### src/rtl/des_permutation_pipe.sv
// Elastic valid/ready pipeline applying the DES initial (IP) or final (FP) permutation per block,
// with a wrapping delivered-block counter. Define DES_PERM_SELFCHECK_EN to enable the perm_err self-check.
module des_permutation_pipe #(
    parameter int LATENCY = 2,
    parameter int CNT_W   = 16
) (
    input  logic             clk,
    input  logic             n_rst,
    input  logic             in_valid,
    output logic             in_ready,
    input  logic             in_mode,
    input  logic [0:63]      in_block,
    output logic             out_valid,
    input  logic             out_ready,
    output logic [0:63]      out_block,
    output logic             out_mode,
    output logic [CNT_W-1:0] blk_count,
    output logic             perm_err
);

    if (LATENCY < 1 || LATENCY > 4) begin : g_bad_latency
        $error("des_permutation_pipe: LATENCY must be in 1..4");
    end

    // Source bit (0-based, MSB-first) feeding output bit i, derived from the table row/column pattern.
    function automatic logic [5:0] ip_src(input int i);
        int r;
        int c;
        r = i / 8;
        c = i % 8;
        return 6'(((r < 4) ? (57 + 2 * r) : (56 + 2 * (r - 4))) - 8 * c);
    endfunction

    function automatic logic [5:0] fp_src(input int i);
        int r;
        int c;
        r = i / 8;
        c = i % 8;
        return 6'((((c % 2) == 0) ? 39 : 7) - r + 8 * (c / 2));
    endfunction

    function automatic logic [0:63] perm_ip(input logic [0:63] b);
        logic [0:63] o;
        for (int i = 0; i < 64; i++) o[i] = b[ip_src(i)];
        return o;
    endfunction

    function automatic logic [0:63] perm_fp(input logic [0:63] b);
        logic [0:63] o;
        for (int i = 0; i < 64; i++) o[i] = b[fp_src(i)];
        return o;
    endfunction

    logic [LATENCY-1:0]       vld_q, vld_d;
    logic [LATENCY-1:0]       mode_q, mode_d;
    logic [LATENCY-1:0][0:63] blk_q, blk_d;
    logic [CNT_W-1:0]         blk_count_q, blk_count_d;

    logic [LATENCY-1:0]       rdy;
    logic [LATENCY-1:0]       src_v;
    logic [LATENCY-1:0]       src_m;
    logic [LATENCY-1:0][0:63] src_b;
    logic [0:63]              perm_in;

`ifdef DES_PERM_SELFCHECK_EN
    logic [LATENCY-1:0][0:63] org_q, org_d;
    logic [LATENCY-1:0][0:63] src_o;
    logic                     err_q, err_d;
    logic [0:63]              inv_out;
`endif

    assign perm_in = in_mode ? perm_fp(in_block) : perm_ip(in_block);

    // Stage k can take new content when out_ready is high or any stage from k onward holds a bubble;
    // closed form keeps the ready chain free of self-referencing combinational loops.
    for (genvar k = 0; k < LATENCY; k++) begin : g_stage
        assign rdy[k] = out_ready || !(&vld_q[LATENCY-1:k]);
        if (k == 0) begin : g_head
            assign src_v[k] = in_valid;
            assign src_m[k] = in_mode;
            assign src_b[k] = perm_in;
`ifdef DES_PERM_SELFCHECK_EN
            assign src_o[k] = in_block;
`endif
        end else begin : g_body
            assign src_v[k] = vld_q[k-1];
            assign src_m[k] = mode_q[k-1];
            assign src_b[k] = blk_q[k-1];
`ifdef DES_PERM_SELFCHECK_EN
            assign src_o[k] = org_q[k-1];
`endif
        end
    end

    always_comb begin
        vld_d  = vld_q;
        mode_d = mode_q;
        blk_d  = blk_q;
`ifdef DES_PERM_SELFCHECK_EN
        org_d  = org_q;
`endif
        for (int k = 0; k < LATENCY; k++) begin
            if (rdy[k]) begin
                vld_d[k] = src_v[k];
                // Data only moves with a valid source so an idle stage keeps its last value.
                if (src_v[k]) begin
                    mode_d[k] = src_m[k];
                    blk_d[k]  = src_b[k];
`ifdef DES_PERM_SELFCHECK_EN
                    org_d[k]  = src_o[k];
`endif
                end
            end
        end
    end

    always_comb begin
        blk_count_d = blk_count_q;
        if (vld_q[LATENCY-1] && out_ready) blk_count_d = blk_count_q + CNT_W'(1);
    end

`ifdef DES_PERM_SELFCHECK_EN
    // FP undoes IP and vice versa, so the opposite permutation must reproduce the source block.
    assign inv_out = mode_q[LATENCY-1] ? perm_ip(blk_q[LATENCY-1]) : perm_fp(blk_q[LATENCY-1]);

    always_comb begin
        err_d = err_q;
        if (vld_q[LATENCY-1] && (inv_out != org_q[LATENCY-1])) err_d = 1'b1;
    end

    always_ff @(posedge clk or negedge n_rst) begin
        if (!n_rst) begin
            org_q <= '0;
            err_q <= 1'b0;
        end else begin
            org_q <= org_d;
            err_q <= err_d;
        end
    end

    assign perm_err = err_q;
`else
    assign perm_err = 1'b0;
`endif

    always_ff @(posedge clk or negedge n_rst) begin
        if (!n_rst) begin
            vld_q       <= '0;
            mode_q      <= '0;
            blk_q       <= '0;
            blk_count_q <= '0;
        end else begin
            vld_q       <= vld_d;
            mode_q      <= mode_d;
            blk_q       <= blk_d;
            blk_count_q <= blk_count_d;
        end
    end

    assign in_ready  = rdy[0];
    assign out_valid = vld_q[LATENCY-1];
    assign out_mode  = mode_q[LATENCY-1];
    assign out_block = blk_q[LATENCY-1];
    assign blk_count = blk_count_q;

endmodule
### config.mk
export PLATFORM = ihp-sg13g2
export DESIGN_NAME = des_permutation_pipe
export DESIGN_NICKNAME = d
export VERILOG_FILES = /design/src/rtl/des_permutation_pipe.sv
export SDC_FILE = /design/constraint.sdc
export NUM_CORES = 1
export LEC_CHECK = 0
export ABC_AREA = 0
export BUFFER_PORTS_ARGS = -buffer_cell sg13g2_buf_2
export CAP_MARGIN = 20
export CORE_MARGIN = 20
export CORE_UTILIZATION = 59
export DETAILED_ROUTE_END_ITERATION = 12
export GPL_TIMING_DRIVEN = 0
export PLACE_DENSITY = 0.88
export SYNTH_ARGS = -nofsm -noshare
export SYNTH_HDL_FRONTEND = slang
export SYNTH_SLANG_ARGS = --single-unit
export TNS_END_PERCENT = 50
### constraint.sdc
create_clock -name clk -period 2.6 [get_ports clk]
set_input_delay 0.26 -clock clk [delete_from_list [all_inputs] [get_ports clk]]
set_output_delay 0.26 -clock clk [all_outputs]
set_load 0.1 [all_outputs]
# Word-level counts from Yosys, hierarchy flattened
# Cells that the tools add are included.
op_classes:
  mux: 1
  n_reduce_logical: 8
  add_sub_neg: 1
op_table:
  columns: ["cell", "count"]
  rows:
  - ["two-way mux 64 bit", 1]
  - ["adder 16 x 1 -> 16 bit (second input constant)", 1]
  - ["AND reduction 2 bit", 3]
  - ["zero test 1 bit", 2]
  - ["logical OR 1 bit", 2]
  - ["logical AND 1 bit", 1]
totals:
  out_inout_bits: 84
  ff_bits: 148
  wordCells: 17
  in_bits: 69

# Longest topological paths before layout
# Gate-level depths: netlist of the first run.
logic_depth:
  word_depth: 4
  ltp_mapped: 6
  ltp_nobuf: 4

# Worst setup path after synthesis of the first run
# Ideal clock, no wire load.
synth_timing:
  path_kind: "register -> register"
  start: "register vld_q[1]"
  end: "register blk_q[10] in the netlist's numbering"
  stages_incl_launch_ff: 7
  setup_ps: 123
  required_time_ps: 2477
  path_buffers: 3
  arrival_time_ps: 1918
  setup_slack_ps: 558
  path_cell_list: "dfrbpq_1 > nand3b_1 > nand2_1 > buf_2 > buf_8 > buf_2 > o21ai_1"
synth_between:
  elab_chain_len: 4
synth_lines:
  columns: ["item", "line", "text"]
  rows:
  - ["start: declaration", "54", "logic [LATENCY-1:0] vld_q, vld_d;"]
  - ["start signal: assignment", "153", "vld_q <= vld_d;"]
  - ["AND reduction 2 bit", "77", "assign rdy[k] = out_ready || !(&vld_q[LATENCY-1:k]);"]
  - ["zero test 1 bit", "77", null]
  - ["logical OR 1 bit", "77", null]
  - ["named net in_ready", "10", "output logic in_ready,"]
  - ["AND reduction 2 bit (no line)", null, null]
  - ["end signal: assignment", "155", "blk_q <= blk_d;"]
  - ["end: declaration", "56", "logic [LATENCY-1:0][0:63] blk_q, blk_d;"]
# The timed path passes the listed nets, and every way through them passes these cells.
# A chain may end at the register's enable or synchronous reset.

# Final worst setup path of the first run
layout_timing:
  start: "register vld_q[1]"
  end: "register blk_q[28] in the netlist's numbering"
layout_between:
  elab_chain_len: 4
layout_lines:
  columns: ["item", "line"]
  rows:
  - ["AND reduction 2 bit", "77"]
  - ["zero test 1 bit", "77"]
  - ["logical OR 1 bit", "77"]
  - ["AND reduction 2 bit (no line)", null]
# No other way between the ends.

==> results by group, run 1 <==
Outcome
  • Status: finished with violations
  • Failing checks: max-fanout violations

Worst setup path
  • CP endpoint kind: flop
  • CP cell instances: nand3b_1 > nand2_1 > buf_2 > buf_8 > buf_1 > buf_2 > buf_1 > o21ai_1
  • Crit-path slowest cell: dfrbpq_1
  • Critical Path Max Stage Delay: ~240 ps
  • WS Path Type: reg -> reg
  • FF-to-FF path depth: 8
  • CP arrival: roughly 1900 ps
  • Worst Path Required: between 2000 and 3000 ps
  • Worst setup endpoint: blk_q[28]
  • Critical path peak fanout: 8
  • Crit path launch type: flop
  • Worst reg-to-reg setup slack: roughly 970 ps
  • R2R Path End: blk_q[28]
  • Critical Path Source: vld_q[1]
  • Reg2reg start: vld_q[1]

Route
  • Via count: 5342
  • WL per Instance: ~32 um
  • Final ANT Viol Nets: 0
  • Initial DRC count: ~280
  • Vias per cell: 6.11
  • Routed WL: 28.2 mm
  • DRC errors left: 0
  • First-pass DRT Iterations: 4

Floorplanning
  • I/O pins: around 150
  • Site row count: 36
  • Chip width: 182 um
  • Die Footprint: approximately 33000 um2
  • Tap cells: 0
  • Die Y: 182 um
  • Effective utilization at floorplan: 0.618
  • Core area: 19300 um2

Synth
  • Share of the synthesized area in the top cell type: 0.609
  • Sequential fraction of the synthesis area: 0.609
  • Syn nets: 675
  • Netlist cell types: 22
  • Top post-synthesis cells by area: dfrbpq_1 61%, mux2_1 11%, buf_1 4.8%, a21oi_1 4.6%, nor2b_1 4.6%
  • Mapped cell area: 11900 um2
  • Yosys warns: 1
  • Mean area per synthesized cell: 19.7 um2
  • Leading area contributor after synthesis: dfrbpq_1
  • Post-synthesis instance total: 606
  • Number of synthesized register bits: 148

Clock tree
  • Clock latency on the worst-skew pair: approximately 370 ps
  • Max clock buf depth: 3
  • Hold Buf Count CTS: 0
  • CTS clock-pin slew for the worst setup and hold paths: 30 ps
  • CTS Buf Count: 49
  • CTS tree: done
  • H-Tree Depth: 5
  • Clock sink count: 148
  • Root buffer cell: buf_8
  • CTS resizes: 0
  • Postcts setup bufs: 0

STA
  • Final worst setup slack: 973 ps
  • Post-Route Skew: about 8.7 ps
  • Highest clock rate: 0.615 GHz
  • Final Critical Period: 1630 ps
  • Hold WS: between 70 and 80 ps
  • Worst slew pin tran: roughly 340 ps
  • Unrepaired setup endpoints after global routing: false
  • Final Hold Viols: 0
  • Period utilisation layout: 0.626
  • Slew Limit Fails: 0
  • Rel. slew slack: 0.866
  • Max-fanout violation count: 1
  • Setup TNS: 0 ps
  • Finish-stage setup viols: 0

GRT
  • GRT Total Usage: 0.114
  • Metal4 Use GR: 0.00485
  • Vias in the first global route: ~5700
  • First-pass GRT wire length: 42.9 mm
  • Grt ovf: 0
  • Initial antenna violation count: 0
  • Top Usage Layer GRT: Metal2
  • Metal2 Resource Use GR: 0.282
  • Largest net degree at the start of global routing: 17
  • Metal3 Use GR: 0.183

Placed design
  • Detail Placement HPWL: approximately 22 mm
  • Placed insts: a little over 800
  • GP Congestion: 0.596
  • Port-buffer cells: 150
  • Dpl ws: 850 ps

Power and ir drop
  • Pwr/cell area: 551 nW/um2
  • Share of total power in the clock network: 0.314
  • Leakage power figure: 0.399 uW
  • Comb pwr share: 0.231
  • Peak supply drop: roughly 12 mV
  • P_int: 5990 uW
  • Reg power frac: 0.455
  • Sw Pwr: roughly 2400 uW
  • Sw frac: 0.287

Run
  • Max Cap Violations: 0

Cells and area
  • Most frequent cells in the layout: 170 x buf_2, 148 x dfrbpq_1, 136 x buf_1, 70 x mux2_1, 69 x nand2_1
  • Nets: 933
  • Share of cells above drive strength 1: 0.255
  • Post-route insts no fill: between 800 and 900
  • Commonest non-fill, non-tap cell in the layout: buf_2
  • Layout area overhead: 28.1%
  • Diode count: 0
  • # fillers: 674

Worst hold path
  • Hold WC Path Type: in -> reg
## layer usage
layer	wire length [um]	vias up
Metal1	-	2640
Metal2	14400	2543
Metal3	12700	152
Metal4	1020	7
Metal5	84	-
## critical path: cells and delay by family (launching register included)
| kind | cells | cell delay, ps |
|---|---|---|
| buffers and inverters | 5 | 870 |
| AO/OA/AOI/OAI | 1 | 120 |
| AND/OR/NAND/NOR | 2 | 270 |
| flip-flops | 1 | 240 |
## synthesized netlist by cell type
| cell type | count |
|---|---|
| tielo | 1 |
| mux2_1 | 70 |
| and4_1 | 1 |
| buf_8 | 1 |
| xor2_1 | 3 |
| buf_4 | 1 |
| inv_1 | 1 |
| nor2b_1 | 60 |
| nand2_1 | 69 |
| nand2b_1 | 3 |
| nand3_1 | 5 |
| a21oi_1 | 60 |
| buf_1 | 79 |
| nor4_2 | 2 |
| xnor2_1 | 13 |
| nand3b_1 | 1 |
| buf_2 | 20 |
| nand4_1 | 5 |
| nor2_1 | 2 |
| dfrbpq_1 | 148 |
| nor3_1 | 1 |
| o21ai_1 | 60 |
## kinds of logic (layout without fill, tap and decap cells)
group	count (synthesis)	in the layout	synth area share
buffers and inverters	102	370	0.0670
AND/OR/NAND/NOR	149	149	0.106
AO/OA/AOI/OAI	120	120	0.0914
flip-flops	148	148	0.609
XOR/XNOR	16	16	0.0195
multiplexers	70	70	0.107
other	1	1	0.000609
## worst min-delay path by stage
stage                             start       endpoint  slack [ps]  cells after the start
after global routing           in_valid       vld_q[0]          50                      2
final                          in_valid       vld_q[0]          70                      2
after floorplan                blk_q[0]       blk_q[0]         260                      2
after CTS                      in_valid       vld_q[0]          50                      2
after global placement    blk_count[15]  blk_count[15]         270                      1
after detailed placement      blk_q[48]      blk_q[48]         280                      2
## area by class of cell
cell class | instances | area [um2] | area share
Clock buffer | 49 | 1500 | 0.0986
Multi-Input combinational cell | 355 | 3860 | 0.253
Inverter | 1 | 5.44 | 0.000357
Timing Repair Buffer | 207 | 1770 | 0.116
Buffer | 101 | 793 | 0.0520
Clock inverter | 12 | 65.3 | 0.00428
Tie cell | 1 | 7.26 | 0.000476
Sequential cell | 148 | 7250 | 0.475
## power by group through the flow
stage / sequential, uW / combinational (uW) / clock (uW)
after global routing: 3860 / 2030 / 2750
after CTS: 3830 / 1950 / 2640
final: 3830 / 1950 / 2640
after floorplan: 3960 / 1320 / 0
after detailed placement: 3840 / 1940 / 0
after global placement: 3830 / 1880 / 0
## state kept, by name, summed over array words and instances (netlist names)
register / flops
blk_count: 16
blk_q: 64
mode_q: 2
out_block: 64
vld_q: 2
## stage by stage
step           power (uW)   util  cell area [um2]
2_1_floorplan        5270      -            11900
3_3_place_gp         5710  0.689            13300
3_5_place_dp         5780  0.710            13700
4_1_cts              8420  0.792            15300
5_1_grt              8640  0.792            15300
6_report             8410  0.792            15300
No activity file was read; power rests on OpenSTA's default activity.
==> inputs of run 2 (changes only) <==
CORE_UTILIZATION = 54   (was 59)
PLACE_DENSITY = 0.81   (was 0.88)
clock period = 1.6 ns   (was 2.6 ns; I/O delays follow)
==> run 2 against run 1 <==
  * Critical endpoint is now out_block[7]
  * Clock-buffer cell count is the same
  * First-iteration DRC count grew 23%
  * The flow still finishes with violations (max-fanout violations)
  * Sequential power grew 62%
  * Largest cell class unchanged
==> results by group, run 2 (synthesized netlist as in run 1, its figures left out) <==
Run
  • Max Cap Violations: 0

Clock tree
  • CTS clock-pin slew for the worst setup and hold paths: 30 ps
  • Clock sink count: 148
  • CTS Buf Count: 49
  • Max clock buf depth: 3
  • H-Tree Depth: 5
  • CTS tree: done
  • Root buffer cell: buf_8
  • Clock latency on the worst-skew pair: 370 ps

Cells and area
  • Nets: 941
  • Most frequent cells in the layout: 168 x buf_2, 147 x dfrbpq_1, 133 x buf_1, 70 x mux2_1, 69 x nand2_1
  • Diode count: 0
  • Share of cells above drive strength 1: 0.259
  • Cell area after layout: about 15000 um2
  • Final Util: 0.726
  • Layout area overhead: 29.8%
  • Commonest non-fill, non-tap cell in the layout: buf_2
  • # fillers: 889

Floorplanning
  • Die Y: 189 um
  • Tap cells: 0
  • I/O pins: 153
  • Effective utilization at floorplan: 0.559
  • Core area: 21300 um2
  • Chip width: 189 um
  • Site row count: 38
  • Die Footprint: 35500 um2

GRT
  • First-pass GRT wire length: 42.2 mm
  • GRT Total Usage: 0.105
  • Largest net degree at the start of global routing: 17
  • Vias in the first global route: 5578
  • Initial antenna violation count: 0
  • Grt ovf: 0

Worst setup path
  • Critical Path Source: out_ready
  • Reg2reg start: vld_q[1]
  • Critical path peak fanout: 8
  • WS Path Type: in -> reg
  • CP arrival: 1750 ps
  • Crit path launch type: primary input
  • CP endpoint kind: flop
  • Worst Path Required: ~1900 ps

Route
  • Metal3 routed WL: between 10 and 15 mm
  • Vias per cell: 6.05
  • First-pass DRT Iterations: 5
  • DRC errors left: 0
  • Final ANT Viol Nets: 0
  • Initial DRC count: 348
  • WL per Instance: around 32 um
  • Routed WL: 27.9 mm
  • Metal2 WL: 14.4 mm
  • Via count: 5335
  • Metal4 routed WL: 1.17 mm

Placed design
  • Placed instance area: about 14000 um2
  • Detail Placement HPWL: 21.7 mm
  • GP Congestion: 0.575
  • Dpl ws: -167 ps
  • Port-buffer cells: 150

Power and ir drop
  • Pwr/cell area: 885 nW/um2
  • Leakage power figure: 0.502 uW
  • Peak supply drop: between 8 and 9 mV

STA
  • Rel. slew slack: 0.891
  • Highest clock rate: 0.666 GHz
  • Final Hold Viols: 0
  • Unrepaired setup endpoints after global routing: false
  • Final Critical Period: about 1500 ps
  • Period utilisation layout: 0.939
  • Post-Route Skew: 6.71 ps
  • Slew Limit Fails: 0
  • Worst slew pin tran: 274 ps
  • Max-fanout violation count: 1
  • Final worst setup slack: approximately 98 ps
  • Finish-stage setup viols: 0

Worst hold path
  • Hold WC Path Type: in -> reg
  • Hold path start: in_block[44]

Outcome
  • Failing checks: max-fanout violations
  • Status: finished with violations
==> run 2: cell count changes in the layout (fill, tap and decap cells not counted) <==
cell           delta
buf_8             +5
dfrbpq_2          +1
buf_1             -3
buf_4             +1
dlygate4sd3_1     +7
dfrbpq_1          -1
buf_2             -2
==> run 2: stage by stage <==
step                cells  power [uW]  hold slack, ps  setup TNS, ps
global route          882       14100            3.26              0
floorplan             606        8590             257          -7560
finish                882       13700            21.6              0
detailed placement    814        9410             276          -4290
CTS                   881       13700            4.16              0
global placement      756        9300             271         -74670
==> run 2: routing by layer <==
metal,GRT usage,vias to the layer above,part of all wire
Metal2,0.267,2495,0.52
Metal5,0,-,0.00075
Metal1,-,2653,-
Metal3,0.163,184,0.44
Metal4,0.00262,3,0.042
==> run 2: worst paths after layout <==
kind | slack, ps | depth (start not counted) | to
min in group asynchronous | 260 | 3 | out_block[5]
hold reg to reg | 280 | 2 | blk_q[17]
max in group asynchronous | 580 | 6 | blk_count[10]
setup / recovery | 100 | 9 | out_block[7]
setup reg to reg | 160 | 7 | out_block[7]
hold / removal | 20 | 3 | blk_q[37]
==> run 2: power by group <==
part,internal (uW),total (uW),switching (uW)
sequential,5920,6210,286
clock,2980,4300,1310
combinational,859,3170,2310
total,9770,13700,3910
==> run 2: timing repair <==
item	CTS	global route
gates resized for setup	1	4
hold buffers	6	1
endpoints found under the setup margin	32	36
hold endpoints to repair	6	1
setup buffers	0	0
==> run 2: cell type report <==
| cell class | instances | area (um2) | share of cell area |
|---|---|---|---|
| tie cells | 1 | 7.26 | 0.000469 |
| clock inverters | 12 | 65.3 | 0.00422 |
| plain buffers | 101 | 865 | 0.0560 |
| clock buffers | 49 | 1500 | 0.0973 |
| inverters | 1 | 5.44 | 0.000352 |
| repair buffers | 215 | 1910 | 0.123 |
| multi-input cells | 355 | 3860 | 0.249 |
| flip-flops and latches | 148 | 7250 | 0.469 |
==> run 2: critical path, stage by stage <==
cell and delay (ps):
dlygate4sd3_1 360, buf_2 100, nand2b_1 100, nand2_1 70, buf_2 110, buf_1 250
buf_2 170, buf_1 210, mux2_1 210
==> inputs of run 3 (changes only) <==
CORE_MARGIN = not set   (was 20)
==> run 3 against run 2 <==
  * The run still ends with max-fanout violations unresolved
  * Combinational power about the same
  * Worst hold slack worse by 1.0 ps
  * Sequential share of layout area about the same
  * Non-clock buffer count up 1
  * Utilization up 0.31 points
  * Clock power about the same
  * Register-to-register slack worse by 20 ps
  * Critical path type unchanged
  * Total power about the same
  * Global-route usage up 0.56 points
  * Sequential cell count unchanged
  * Maximum frequency down 1.0%
==> results by group, run 3 (synthesized netlist as in run 1, its figures left out) <==
Outcome
  • Status: finished with violations
  • Failing checks: max-fanout violations

STA
  • Highest clock rate: 0.659 GHz
  • Final Critical Period: 1520 ps
  • Post-Route Skew: 4.09 ps
  • Worst slew pin tran: ~280 ps
  • Final Hold Viols: 0
  • Max-fanout violation count: 1
  • Finish-stage setup viols: 0
  • Slew Limit Fails: 0
  • Period utilisation layout: 0.948
  • Unrepaired setup endpoints after global routing: false
  • Hold WS: 20.6 ps
  • Rel. slew slack: 0.888

Route
  • DRC errors left: 0
  • Via count: 5259
  • Vias per cell: 5.96
  • Routed WL: 27.6 mm
  • Initial DRC count: 400
  • WL per Instance: 31.2 um
  • First-pass DRT Iterations: 6
  • Final ANT Viol Nets: 0

GRT
  • GRT Total Usage: 0.111
  • Initial antenna violation count: 0
  • Grt ovf: 0
  • First-pass GRT wire length: 41.5 mm
  • Vias in the first global route: between 5000 and 6000
  • Largest net degree at the start of global routing: 17

Worst setup path
  • CP top delay family: buffers and inverters
  • CP cell instances: dlygate4sd3_1 > buf_2 > nand2b_1 > nand2_1 > buf_2 > buf_1 > buf_2 > buf_1 > mux2_1
  • Crit path buffers/inverters: 6
  • Worst Path Required: 1840 ps
  • Critical path peak fanout: 8
  • CP endpoint kind: flop
  • CP arrival: 1760 ps
  • Crit path top cell by count: buf_2
  • Critical Path Max Stage Delay: approximately 360 ps
  • Crit-path slowest cell: dlygate4sd3_1
  • Crit path launch type: primary input
  • WS Path Type: in -> reg

Floorplanning
  • Tap cells: 0
  • Effective utilization at floorplan: 0.561
  • I/O pins: approximately 150
  • Core area: 21200 um2
  • Chip width: 184 um
  • Die Y: 184 um
  • Die Footprint: 33700 um2
  • Site row count: 38

Placed design
  • Port-buffer cells: 150
  • Detail Placement HPWL: 21.0 mm
  • GP Congestion: 0.560
  • Placed instance area: between 10000 and 15000 um2

Clock tree
  • Clock latency on the worst-skew pair: 370 ps
  • H-Tree Depth: 5
  • CTS tree: done
  • CTS Buf Count: 49
  • CTS clock-pin slew for the worst setup and hold paths: 30 ps
  • Clock sink count: ~150
  • Max clock buf depth: 3
  • Root buffer cell: buf_8
  • Postcts setup bufs: 0

Worst hold path
  • Hold WC Path Type: in -> reg

Cells and area
  • Layout area overhead: 30.0%
  • Share of cells above drive strength 1: 0.258
  • Cell area after layout: between 15000 and 20000 um2
  • Commonest non-fill, non-tap cell in the layout: buf_2
  • Most frequent cells in the layout: 168 x buf_2, 147 x dfrbpq_1, 133 x buf_1, 70 x mux2_1, 69 x nand2_1
  • Nets: 942
  • Diode count: 0

Run
  • Max Cap Violations: 0

Power and ir drop
  • Peak supply drop: about 11 mV
  • Leakage power figure: about 0.49 uW
  • Pwr/cell area: 884 nW/um2
[run 3: worst register-to-register path: stages (launching register included)]
cell	delay [ps]
dfrbpq_2	220
nand2b_1	80
nand2_1	60
buf_2	110
buf_1	230
buf_2	170
buf_1	230
mux2_1	220
[run 3: routing by layer]
| layer | up-vias | wire length, um | track usage |
|---|---|---|---|
| Metal1 | 2651 | - | - |
| Metal2 | 2433 | 14100 | 0.278 |
| Metal3 | 169 | 12400 | 0.175 |
| Metal4 | 6 | 1060 | 0.00186 |
| Metal5 | - | 24 | 0 |
[run 3: power breakdown]
group          total, uW  internal, uW  switching (uW)
Combinational       3170           861            2310
Sequential          6200          5920             278
Clock               4310          2980            1330
Total              13700          9770            3920
[run 3: cell type report]
| type | instances | area [um2] |
|---|---|---|
| Multi-Input combinational cell | 355 | 3860 |
| Fill cell | 903 | 5750 |
| Sequential cell | 148 | 7250 |
| Timing Repair Buffer | 216 | 1930 |
| Clock buffer | 49 | 1500 |
| Inverter | 1 | 5.44 |
| Clock inverter | 12 | 65.3 |
| Buffer | 101 | 865 |
| Tie cell | 1 | 7.26 |
[run 3: stage by stage]
step	utilization	cells	worst slack (ps)	total power (uW)	TNS [ps]
detailed placement	0.648	814	-149	9390	-4030
global route	0.729	883	0.820	14100	0
finish	0.729	883	82.4	13700	0
floorplan	-	606	-134	8590	-7560
CTS	0.728	882	32.9	13700	0
global placement	0.629	756	-535	9290	-71990
[run 3: repair_timing]
item                                    4_1_cts  5_1_grt
resized for setup                             1        4
endpoints found under the hold margin         7        1
cloned                                        0        0
endpoints found under the setup margin       32       56
hold buffers                                  7        1
[run 3: path summary, 6_finish.rpt]
path                         startpoint       endpoint  slack (ps)  depth (start not counted)
max in group asynchronous         n_rst  out_block[56]         730                          5
setup reg to reg               vld_q[1]  out_block[16]         140                          7
min in group asynchronous         n_rst  out_block[62]         140                          2
hold reg to reg               blk_q[11]      blk_q[11]         280                          2
hold / removal             in_block[53]      blk_q[43]          20                          3
setup / recovery              out_ready  out_block[16]          80                          9
